<file path="src/rtl/accel_pkg.sv">
// Shared types and constants for the accelerometer serial front end.
package accel_pkg;

  localparam int unsigned ACCEL_W = 14;
  localparam logic [7:0] HDR_BYTE_DEF = 8'hA5;

  typedef enum logic [1:0] {IDLE, START, DATA, STOP} bit_st_e;
  typedef enum logic [1:0] {HUNT, HI, LO} byte_st_e;

endpackage

</file>
<file path="src/rtl/accel_frm_rx_if.sv">
// Bus between the accelerometer front end (master) and its UART line / sample consumer (slave).
interface accel_frm_rx_if;
  import accel_pkg::*;

  logic               RX_A;
  logic [ACCEL_W-1:0] accel_data;
  logic               accel_vld;
  logic               frm_err;
  logic               rx_busy;

  modport master (input RX_A, output accel_data, accel_vld, frm_err, rx_busy);
  modport slave (output RX_A, input accel_data, accel_vld, frm_err, rx_busy);
endinterface

</file>
<file path="src/rtl/uart_rx_byte.sv">
// 8N1 UART byte receiver: two-flop synchronizer, bit FSM and down-counting baud timer.
module uart_rx_byte
  import accel_pkg::*;
#(
  parameter int unsigned BAUD_DIV = 434
) (
  input  logic       clk,
  input  logic       rst,
  input  logic       rx,
  output logic [7:0] rx_byte,
  output logic       byte_rdy,
  output logic       stop_err,
  output logic       busy
);

  // Reload with BAUD_DIV-1 so that expiries are spaced exactly BAUD_DIV cycles apart.
  localparam logic [15:0] HalfCnt = 16'(BAUD_DIV / 2);
  localparam logic [15:0] FullCnt = 16'(BAUD_DIV - 1);

  logic       rx_meta, rx_s, rx_prev;
  bit_st_e    state;
  logic [15:0] cnt;
  logic [2:0] bit_idx;
  logic [7:0] shreg;
  logic       expiry;

  assign expiry = (cnt == 16'd0);

  always_ff @(posedge clk or posedge rst) begin
    if (rst) begin
      rx_meta <= 1'b1;
      rx_s    <= 1'b1;
      rx_prev <= 1'b1;
      state   <= IDLE;
      cnt     <= 16'd0;
      bit_idx <= 3'd0;
      shreg   <= 8'd0;
    end else begin
      rx_meta <= rx;
      rx_s    <= rx_meta;
      rx_prev <= rx_s;
      unique case (state)
        IDLE: begin
          if (rx_prev && !rx_s) begin
            state <= START;
            cnt   <= HalfCnt;
          end
        end
        START: begin
          if (!expiry) begin
            cnt <= cnt - 16'd1;
          end else if (!rx_s) begin
            state   <= DATA;
            cnt     <= FullCnt;
            bit_idx <= 3'd0;
          end else begin
            state <= IDLE;
          end
        end
        DATA: begin
          if (!expiry) begin
            cnt <= cnt - 16'd1;
          end else begin
            shreg   <= {rx_s, shreg[7:1]};
            cnt     <= FullCnt;
            bit_idx <= bit_idx + 3'd1;
            if (bit_idx == 3'd7) state <= STOP;
          end
        end
        STOP: begin
          if (!expiry) cnt <= cnt - 16'd1;
          else         state <= IDLE;
        end
        default: state <= IDLE;
      endcase
    end
  end

  // Strobes are decoded in the stop-sample cycle so the consumer can register on the same edge.
  assign byte_rdy = (state == STOP) && expiry && rx_s;
  assign stop_err = (state == STOP) && expiry && !rx_s;
  assign rx_byte  = shreg;
  assign busy     = (state != IDLE);

endmodule

</file>
<file path="src/rtl/accel_frm_rx.sv">
// Accelerometer frame receiver: HDR, HI, LO bytes -> signed 14-bit sample.
// Optional inter-byte timeout enabled by defining ACCEL_FRM_TMO_EN.
module accel_frm_rx
  import accel_pkg::*;
#(
  parameter int unsigned BAUD_DIV = 434,
  parameter logic [7:0]  HDR_BYTE = HDR_BYTE_DEF,
  parameter int unsigned TMO_BITS = 20
) (
  input logic            clk,
  input logic            rst,
  accel_frm_rx_if.master bus
);

  logic [7:0] rx_byte;
  logic       byte_rdy, stop_err, busy;

  uart_rx_byte #(
    .BAUD_DIV(BAUD_DIV)
  ) u_uart (
    .clk     (clk),
    .rst     (rst),
    .rx      (bus.RX_A),
    .rx_byte (rx_byte),
    .byte_rdy(byte_rdy),
    .stop_err(stop_err),
    .busy    (busy)
  );

  byte_st_e           st;
  logic [5:0]         hi_q;
  logic [ACCEL_W-1:0] data_q;
  logic               vld_q, err_q;
  logic               tmo_hit;

`ifdef ACCEL_FRM_TMO_EN
  localparam int unsigned TmoLimit = TMO_BITS * BAUD_DIV;
  logic [31:0] tmo_cnt;

  // Only idle gaps inside a partial frame are timed.
  assign tmo_hit = (st != HUNT) && !busy && (tmo_cnt == 32'(TmoLimit - 1));

  always_ff @(posedge clk or posedge rst) begin
    if (rst) begin
      tmo_cnt <= 32'd0;
    end else if (st == HUNT || busy || tmo_hit) begin
      tmo_cnt <= 32'd0;
    end else begin
      tmo_cnt <= tmo_cnt + 32'd1;
    end
  end
`else
  logic unused_tmo_bits;
  assign unused_tmo_bits = ^TMO_BITS;
  assign tmo_hit = 1'b0;
`endif

  always_ff @(posedge clk or posedge rst) begin
    if (rst) begin
      st     <= HUNT;
      hi_q   <= 6'd0;
      data_q <= '0;
      vld_q  <= 1'b0;
      err_q  <= 1'b0;
    end else begin
      vld_q <= 1'b0;
      err_q <= 1'b0;
      if (stop_err) begin
        err_q <= 1'b1;
        st    <= HUNT;
      end else if (byte_rdy) begin
        unique case (st)
          HUNT: if (rx_byte == HDR_BYTE) st <= HI;
          HI: begin
            hi_q <= rx_byte[5:0];
            if (rx_byte[7:6] != 2'b00) begin
              err_q <= 1'b1;
              st    <= HUNT;
            end else begin
              st <= LO;
            end
          end
          LO: begin
            data_q <= {hi_q, rx_byte};
            vld_q  <= 1'b1;
            st     <= HUNT;
          end
          default: st <= HUNT;
        endcase
      end else if (tmo_hit) begin
        err_q <= 1'b1;
        st    <= HUNT;
      end
    end
  end

  assign bus.accel_data = data_q;
  assign bus.accel_vld  = vld_q;
  assign bus.frm_err    = err_q;
  assign bus.rx_busy    = busy;

endmodule

</file>
<file path="src/flat_wrapper.sv">
// flat-port wrapper written by rule: the top's interface ports become plain ports
module accel_frm_rx_flat import accel_pkg::*;
#(
  parameter int unsigned BAUD_DIV = 434,
  parameter logic [7:0]  HDR_BYTE = HDR_BYTE_DEF,
  parameter int unsigned TMO_BITS = 20
)
  (clk, rst, bus_RX_A, bus_accel_data, bus_accel_vld, bus_frm_err, bus_rx_busy);
  accel_frm_rx_if bus_i ();
  input logic clk;
  input logic rst;
  input wire logic [$bits(bus_i.RX_A)-1:0] bus_RX_A;
  output wire logic [$bits(bus_i.accel_data)-1:0] bus_accel_data;
  output wire logic [$bits(bus_i.accel_vld)-1:0] bus_accel_vld;
  output wire logic [$bits(bus_i.frm_err)-1:0] bus_frm_err;
  output wire logic [$bits(bus_i.rx_busy)-1:0] bus_rx_busy;
  assign bus_i.RX_A = bus_RX_A;
  assign bus_accel_data = bus_i.accel_data;
  assign bus_accel_vld = bus_i.accel_vld;
  assign bus_frm_err = bus_i.frm_err;
  assign bus_rx_busy = bus_i.rx_busy;
  accel_frm_rx #(.BAUD_DIV(BAUD_DIV), .HDR_BYTE(HDR_BYTE), .TMO_BITS(TMO_BITS)) u_core (.clk(clk), .rst(rst), .bus(bus_i));
endmodule
</file>
<file path="config.mk">
export PLATFORM = ihp-sg13g2
export DESIGN_NAME = accel_frm_rx_flat
export DESIGN_NICKNAME = d
export VERILOG_FILES = /design/src/rtl/accel_pkg.sv /design/src/rtl/accel_frm_rx_if.sv /design/src/rtl/uart_rx_byte.sv /design/src/rtl/accel_frm_rx.sv /design/src/flat_wrapper.sv
export SDC_FILE = /design/constraint.sdc
export NUM_CORES = 1
export LEC_CHECK = 0
export BUFFER_PORTS_ARGS = -buffer_cell sg13g2_buf_2
export CAP_MARGIN = 20
export CORE_UTILIZATION = 63
export DETAILED_ROUTE_END_ITERATION = 8
export PLACE_DENSITY = 0.95
export SETUP_SLACK_MARGIN = 0.15
export SLEW_MARGIN = 20
export SYNTH_ARGS = -nofsm -noshare
export SYNTH_HDL_FRONTEND = slang
export SYNTH_HIERARCHICAL = 1
export SYNTH_SLANG_ARGS = --single-unit
</file>
<file path="constraint.sdc">
create_clock -name clk -period 4.5 [get_ports clk]
set_clock_uncertainty 0.15 [all_clocks]
set_input_delay 0.45 -clock clk [delete_from_list [all_inputs] [get_ports clk]]
set_output_delay 0.45 -clock clk [all_outputs]
set_load 0.05 [all_outputs]
</file>
# Word level (Yosys, flattened, before mapping)
# Index checks and enable logic that the tools add are counted.
# totals
output_inout_bits	17
wordCells	79
regBits	56
inputBits	3
# op_classes
n_reduce_logical	19
n_eq_ne	16
n_bitwise	1
add_sub_neg	2
mux	29
# ops
operator	count
16-bit two-way mux	5
16-bit one-hot mux with 4 select lines	1
2-bit two-way mux	10
16-bit zero test	1
16-bit by 1-bit subtractor with 16-bit output, second input constant	1
2-bit != test, second input constant	7
3-bit two-way mux	3
3-bit AND reduction	3
8-bit equality test, second input constant	1
2-bit one-hot mux with 4 select lines	1
2-bit nonzero test	4
1-bit two-way mux	7
2-bit equality test, second input constant	3
3-bit one-hot mux with 2 select lines	1
5-bit AND reduction	1
2-bit by 1-bit equality test with 1-bit output, second input constant	2
1-bit logical AND	4
2-bit zero test	2
2-bit one-hot mux with 2 select lines	1
2-bit AND reduction	2
4-bit AND reduction	1
3-bit by 1-bit adder with 3-bit output, second input constant	1
3-bit equality test, second input constant	1
3-bit by 1-bit != test with 1-bit output, second input constant	1
3 further kinds	3

# Logic depth before layout (Yosys ltp)
# Gate-level depths: netlist of run 1.
# depth
depth_word	5
mapped_depth	11
ltp_nobuf	7

# Cells and area by module
# The synthesis of run 1 kept the hierarchy.
# modules_own_cells
mod	seq_area_each_um2	area_each_um2	cells_per_inst	instances
uart_rx_byte	1567.6	3048.1	181	1
accel_frm_rx	1175.7	1787.2	68	1

# Worst setup path after synthesis of run 1
# Ideal clock, no wire load.
# synth_timing
path_type	register to register
from	register u_core.u_uart.cnt[10]
to	register u_core.hi_q[2]
setup_slack_ns	2.719
arrival_time_ns	1.509
setup_ns	0.122
t_required_ns	4.228
path_stages_with_launch	9
path_buffers	1
synth_period_minus_slack_ns	1.781
cell_sequence	dfrbpq_1 nor4_2 and4_1 buf_2 nand2_1 nor4_1 nand2b_2 nor3_2 mux2_1
# synth_between
elab_cells_between_ends	6
classes_between	bitwise: 1; reduce/logical: 5
# synth_rtl
item	line	rtl
start: declaration	uart_rx_byte.sv:22	logic [15:0] cnt;
start signal: assignment	uart_rx_byte.sv:46	cnt <= HalfCnt;
start signal: assignment	uart_rx_byte.sv:51	cnt <= cnt - 16'd1;
start signal: assignment	uart_rx_byte.sv:54	cnt <= FullCnt;
16-bit zero test	uart_rx_byte.sv:27	assign expiry = (cnt == 16'd0);
1-bit logical AND (2 in series)	uart_rx_byte.sv:80	assign byte_rdy = (state == STOP) && expiry && rx_s;
via u_core.byte_rdy	accel_frm_rx.sv:16	logic byte_rdy, stop_err, busy;
3-bit AND reduction (no line)	n/a	
end signal: assignment	accel_frm_rx.sv:75	hi_q <= rx_byte[5:0];
end: declaration	accel_frm_rx.sv:31	logic [5:0] hi_q;
# The timed path passes the listed nets, and every way through them passes these cells.
# A chain may end at the register's enable or synchronous reset.

# Worst setup path in the final report of run 1
# layout_timing
from	register u_core.u_uart.cnt[10]
to	register u_core.data_q[8] (netlist: u_core/bus.accel_data[8])
# layout_between
elab_cells_between_ends	6
classes_between	bitwise: 1; reduce/logical: 5
# layout_rtl
item	line	rtl
16-bit zero test	uart_rx_byte.sv:27	
1-bit logical AND (2 in series)	uart_rx_byte.sv:80	
via u_core.byte_rdy	accel_frm_rx.sv:16	
3-bit AND reduction (no line)	n/a	
end signal: assignment	accel_frm_rx.sv:84	data_q <= {hi_q, rx_byte};
end: declaration	accel_frm_rx.sv:32	logic [ACCEL_W-1:0] data_q;
# The timed path passes the listed nets, and every way through them passes these cells.

==> results of run 1 <==
-- routing by layer --
layer | vias to the layer above | wire [um]
Metal1 | 987 | -
Metal2 | 864 | 3680
Metal3 | 73 | 3060
Metal4 | 2 | 374
Metal5 | - | 12
-- power by group through the flow --
stage | clock, mW | combinational (mW) | sequential, mW
after floorplan | 0 | 0.102 | 0.781
after global placement | 0 | 0.119 | 0.786
after detailed placement | 0 | 0.124 | 0.790
after CTS | 0.174 | 0.125 | 0.780
after global routing | 0.191 | 0.142 | 0.786
final | 0.168 | 0.126 | 0.781
-- stage by stage --
step | worst slack (ps) | power [mW]
after floorplan | 2720 | 0.883
after global placement | 2160 | 0.905
after detailed placement | 2020 | 0.914
after CTS | 1980 | 1.08
after global routing | 1760 | 1.12
final | 1950 | 1.08
-- path summary, 6_finish.rpt --
check | cells past startpoint | from | to
worst max register to register | 7 | u_core/u_uart/cnt[10]$_DFFE_PP0P_ | u_core/bus.accel_data[8]$_DFFE_PP0P_
worst min-delay path | 0 | u_core/u_uart/rx_meta$_DFF_PP1_ | u_core/u_uart/rx_s$_DFF_PP1_
max in group asynchronous | 4 | rst | u_core/bus.accel_data[2]$_DFFE_PP0P_
worst max-delay path | 7 | u_core/u_uart/cnt[10]$_DFFE_PP0P_ | u_core/bus.accel_data[8]$_DFFE_PP0P_
min in group asynchronous | 2 | rst | u_core/u_uart/state[1]$_DFFE_PP0P_
worst min register to register | 0 | u_core/u_uart/rx_meta$_DFF_PP1_ | u_core/u_uart/rx_s$_DFF_PP1_
-- cell usage in the layout, fill, tap and decap left out, drive strengths merged --
master / instances
a22oi: 3
a221oi: 6
nor2: 17
a21oi: 12
and2: 10
nor3: 9
nand3: 14
a21o: 5
nand4: 3
and4: 4
nand2: 9
nand2b: 7
nor2b: 3
dfrbpq: 56
or4: 3
nor4: 7
or2: 3
mux2: 27
buf: 45
nand3b: 3
inv: 21
o21ai: 15
-- cell type report --
class	instances	area share
Sequential cell	56	0.537
Multi-Input combinational cell	160	0.355
Timing Repair Buffer	36	0.0579
Clock buffer	9	0.0256
Inverter	21	0.0238
-- logic make-up after synthesis --
family,after synthesis,share of synthesized area
and+or+nand+nor,92,0.185
DFF,56,0.567
AOI/OAI and AO/OA,41,0.0885
buffers and inverters,33,0.0574
muxes,27,0.101
-- critical path, stage by stage (launching register included) --
cell      delay (ps)
dfrbpq_1         220
nor4_2           170
and4_1           290
nand2_1          140
nor4_1           350
nand4_1          640
buf_1            290
mux2_1           180
-- cells in the mapped netlist (all sizes together) --
library cell / number
a22oi: 3
or2: 3
nand2b: 7
nand3: 14
nand3b: 3
nand4: 3
o21ai: 15
buf: 12
or4: 3
and2: 10
nor3: 9
nand2: 9
inv: 21
a21o: 5
a21oi: 12
dfrbpq: 56
and4: 4
a221oi: 6
nor2: 17
mux2: 27
nor2b: 3
nor4: 7
-- sequential cells by signal (all words and copies together) (netlist names), 2 cells and up --
register,count
u_core/u_uart/cnt,16
u_core/u_uart/bit_idx,3
u_core/u_uart/state,2
u_core/st,2
u_core/hi_q,6
u_core/bus.accel_data,14
u_core/u_uart/rx_byte,8
==> results.cfg, run 1 <==
[cts]
path_clk_slew_ps = 50
numCtsBuffers = 9
cts_resized = 0
ctsLongestPathBuffers = 2
ctsHoldBuffers = 0
cts_root_buf = buf_4
clock_latency_ps = 230
cts_sinks = 56
htreeDepth = 3
cts_tree = built
cts_setup_buffers = 0

[timing]
slew_viol_final = 0
setup_violations = 0
rsz0062_at_grt = false
tightest_slew_ps = 637
drv_fanout = 0
max_freq_ghz = 0.392
tns_ps = 0
fin_crit_sh = 0.567
fin_crit_ps = 2550
hold_slack_ps = 46.4
slew_headroom = 0.746
hold_viol = 0

[run]
maxCapViolCount = 0

[route]
wl_per_cell_um = 25.3
drc = 0
ant_nets = 0
drt_wl_total_um = 7130
dr.pass1.iters = 4
dr.first_iter.drc_count = 165
viasPerCell = 6.83
via_count = 1926

[floorplan]
start_util = 0.669
dieArea_mm2 = 0.0150
die_y_um = 123
tapCellCount = 0
fp.dieW_um = 123
rows = 22
coreArea_mm2 = 0.00722
pin_count = 20

[power]
combPwrFrac = 0.117
pwr-share-clk = 0.156
internal_power_mw = 0.875
ir_drop_mv = 1.58
p_per_area_mw_per_mm2 = 211
seqPwrFrac = 0.726
p_leak_nw = 164
p_sw_frac = 0.187
switching_power_mw = 0.201

[global_routing]
use_metal4 = 0
grt_start_max_net_pins = 9
antenna_found_initial = 0
grt.busiest_layer = Metal2
grt_first_pass_wirelength_um = 12000
grt_usage = 0.0689
metal3_usage = 0.103
grt_pass1_vias = 1918
metal2_usage = 0.182
overflow = 0

[cells_and_area]
drive_gt1_frac = 0.124
multi_input_area_mm2 = 0.00181
diodes = 0
finalInstanceArea_mm2 = 0.00511
final-seq-area_mm2 = 0.00274
syn_to_final_growth_pct = 5.59
fin_cells = 282
final_nets = 287
fin_util = 0.707
nFillCells = 307

[place]
io_buffers = 19
dp.cells = 273
hpwl_um = 5420
postPlaceCellArea_mm2 = 0.00498
gp_congestion = 0.474

[worst_setup_path]
critPathKind = reg -> reg
startpoint_type = register
crit_path_max_fanout = 8
crit_required_ps = 4460
arrival_ps = 2510
rrSetupSlack_ps = 1950
end_kind = register

[logic_synthesis]
synth_top_cell_by_area = dfrbpq_1
synth_top_area_frac = 0.567
seq_area_frac_synth = 0.567
ys_warn_count = 5
synth_seq_cells = 56
syn_inst = 249
yosys-top-cells-area = dfrbpq_1 57%, mux2_1 10%, o21ai_1 2.8%
syn_nets = 252
ys_types = 30
syn_area_per_cell_um2 = 19.4
syn_area_mm2 = 0.00484

[outcome]
status = finished clean

[hold_path]
hold_class = reg -> reg
No activity file was read; power rests on OpenSTA's default activity.
==> run 2: changes to the inputs <==
--- a/config.mk
+++ b/config.mk
@@ -5,11 +5,12 @@
 export SDC_FILE = /design/constraint.sdc
 export NUM_CORES = 1
 export LEC_CHECK = 0
+export ABC_AREA = 1
 export BUFFER_PORTS_ARGS = -buffer_cell sg13g2_buf_2
 export CAP_MARGIN = 20
-export CORE_UTILIZATION = 63
+export CORE_UTILIZATION = 53
 export DETAILED_ROUTE_END_ITERATION = 8
-export PLACE_DENSITY = 0.95
+export PLACE_DENSITY = 0.89
 export SETUP_SLACK_MARGIN = 0.15
 export SLEW_MARGIN = 20
 export SYNTH_ARGS = -nofsm -noshare
==> constraint.sdc (replaced) <==
create_clock -name clk -period 2.2 [get_ports clk]
set_clock_uncertainty 0.15 [all_clocks]
set_input_delay 0.22 -clock clk [delete_from_list [all_inputs] [get_ports clk]]
set_output_delay 0.22 -clock clk [all_outputs]
set_load 0.05 [all_outputs]
==> run 2 against run 1 <==
  * Final area increased by 6.5%
  * Area after synthesis decreased by 5.1%
  * Register-to-register slack got worse by 1900 ps
  * Core utilization decreased by 5.9 points
  * Cell count increased by 13%
==> results.cfg, run 2 <==
[cts]
htreeDepth = 3
ctsLongestPathBuffers = 2
cts_root_buf = buf_4
cts_sinks = 56
numCtsBuffers = 9
clock_latency_ps = 240
cts_tree = built
path_clk_slew_ps = 50

[worst_setup_path]
end_kind = register
max_stage_delay_ps = 200
crit_path_max_fanout = 3
arrival_ps = 2140
cp_cell_sequence = nor2_2 -> nand4_1 -> nor3_2 -> nand4_1 -> nor3_2 -> nand3_1 -> buf_2 -> nor4_2 -> buf_2 -> buf_1 -> buf_1 -> buf_1 -> buf_1 -> buf_1 -> inv_1 -> o21ai_1
critPathSlowestCell = dfrbpq_2
crit_top_cell = buf_1
crit_required_ps = 2150
r2r-start = u_core/u_uart/cnt[1]$_DFFE_PP0P_
critPathKind = reg -> reg
startpoint_type = register
startpoint = u_core/u_uart/cnt[1]$_DFFE_PP0P_

[place]
gp_congestion = 0.446
io_buffers = 19
place_ws_ps = 66.0
dp.cells = 280
postPlaceCellArea_mm2 = 0.00479
hpwl_um = 4570

[timing]
hold_viol = 0
setup_violations = 0
fin_crit_ps = 2200
rsz0062_at_grt = true
fin_crit_sh = 1.00
drv_fanout = 0
slew_headroom = 0.895
tightest_slew_ps = 264
max_freq_ghz = 0.455
tns_ps = 0
worst_slack_ps = 0.742
slew_viol_final = 0

[cells_and_area]
nFillCells = 360
syn_to_final_growth_pct = 18.6
drive_gt1_frac = 0.248
final_cell_mix = 54 x dfrbpq_1, 32 x buf_1, 32 x inv_1
largest_reg_flops = 16
fin_util = 0.647
finalInstanceArea_mm2 = 0.00544
top_register = u_core/u_uart/cnt
fin_cells = 318
final_nets = 316
final_common_cell = dfrbpq_1
diodes = 0

[logic_synthesis]
syn_nets = 253
syn_area_mm2 = 0.00459
syn_inst = 250
seq_area_frac_synth = 0.598
synthTopCellsByCount = 56 x dfrbpq_1, 41 x nand2_1, 32 x inv_1
syn_area_per_cell_um2 = 18.3
synth_most_common_cell = dfrbpq_1
ys.flop_type = dfrbpq_1
yosys-top-cells-area = dfrbpq_1 60%, nand2_1 6.5%, mux2_1 5.5%
synth_seq_cells = 56
synth_top_area_frac = 0.598
ys_warn_count = 5
ys_types = 27
synth_top_cell_by_area = dfrbpq_1

[power]
seqPwrFrac = 0.664
p_leak_nw = 231
combPwrFrac = 0.171
switching_power_mw = 0.559
p_per_area_mw_per_mm2 = 454
internal_power_mw = 1.91
pwr-share-clk = 0.165
ir_drop_mv = 3.24
p_sw_frac = 0.227

[hold_path]
hold_class = reg -> reg
worstHoldStart = u_core/u_uart/rx_meta$_DFF_PP1_

[route]
ant_nets = 0
viasPerCell = 6.02
via_count = 1914
drt_wl_total_um = 7560
drc = 0
wl_per_cell_um = 23.8
dr.pass1.iters = 4
dr.first_iter.drc_count = 173

[global_routing]
grt_start_max_net_pins = 9
antenna_found_initial = 0
grt_pass1_vias = 1760
grt_usage = 0.0556
grt_first_pass_wirelength_um = 10200
overflow = 0

[floorplan]
dieArea_mm2 = 0.0164
tapCellCount = 0
coreArea_mm2 = 0.00840
fp.dieW_um = 128
die_y_um = 128
pin_count = 20
rows = 24
start_util = 0.546

[run]
maxCapViolCount = 0

[outcome]
status = finished clean
-- run 2: final timing paths --
| kind | to | slack, ps | cells after the start |
|---|---|---|---|
| setup / recovery | u_core/bus.frm_err$_DFF_PP0_ | 0.7 | 16 |
| min in group asynchronous | u_core/u_uart/rx_byte[0]$_DFFE_PP0P_ | 160 | 2 |
| setup reg to reg | u_core/bus.frm_err$_DFF_PP0_ | 0.7 | 16 |
| hold / removal | u_core/u_uart/rx_s$_DFF_PP1_ | 50 | 0 |
| max in group asynchronous | u_core/bus.accel_data[7]$_DFFE_PP0P_ | 1190 | 4 |
| hold reg to reg | u_core/u_uart/rx_s$_DFF_PP1_ | 50 | 0 |
-- run 2: cell type report --
| class | count | area [um2] | area share |
|---|---|---|---|
| inverters | 32 | 174 | 0.0320 |
| multi-input cells | 156 | 1680 | 0.308 |
| flip-flops and latches | 56 | 2750 | 0.505 |
| repair buffers | 58 | 660 | 0.121 |
| clock buffers | 16 | 181 | 0.0334 |
-- run 2: repair_timing --
| action | in CTS | in global routing |
|---|---|---|
| hold buffers | 1 | 0 |
| pin swaps | 2 | 13 |
| endpoints found under the hold margin | 1 | 0 |
| endpoints found under the setup margin | 12 | 42 |
| setup buffers | 8 | 13 |
| resized for setup | 0 | 49 |
-- run 2: cell families (layout without fill, tap and decap cells) --
family	after synthesis	after routing	synth area share
AO/OA/AOI/OAI	44	44	0.0886
XOR/XNOR	11	11	0.0348
buffers and inverters	38	106	0.0637
flip-flops	56	56	0.598
multiplexers	15	15	0.0597
AND/OR/NAND/NOR	86	86	0.155
-- run 2: critical path: cells and delay by family (launching register included) --
family,cells,cell delay (ps)
compound gates,1,60
simple gates,7,1000
flops,1,200
buf+inv,8,640
-- run 2: layer usage --
metal	wire [um]	vias up	GRT usage
Metal3	2940	59	0.0851
Metal4	332	0	0
Metal5	0	-	0
Metal1	-	990	-
Metal2	4290	865	0.144
-- run 2: stage by stage --
stage	hold slack (ps)	total power, mW
after floorplan	33.6	1.97
after global placement	34.5	2.02
after detailed placement	36.6	2.03
after CTS	50.5	2.42
after global routing	58.2	2.57
final	48.5	2.47
-- run 2: power groups by stage --
| stage | Sequential [mW] | Clock (mW) | Combinational [mW] |
|---|---|---|---|
| finish | 1.64 | 0.406 | 0.422 |
| CTS | 1.63 | 0.408 | 0.382 |
| detailed placement | 1.66 | 0 | 0.373 |
| global route | 1.65 | 0.451 | 0.474 |
| global placement | 1.65 | 0 | 0.369 |
| floorplan | 1.64 | 0 | 0.332 |
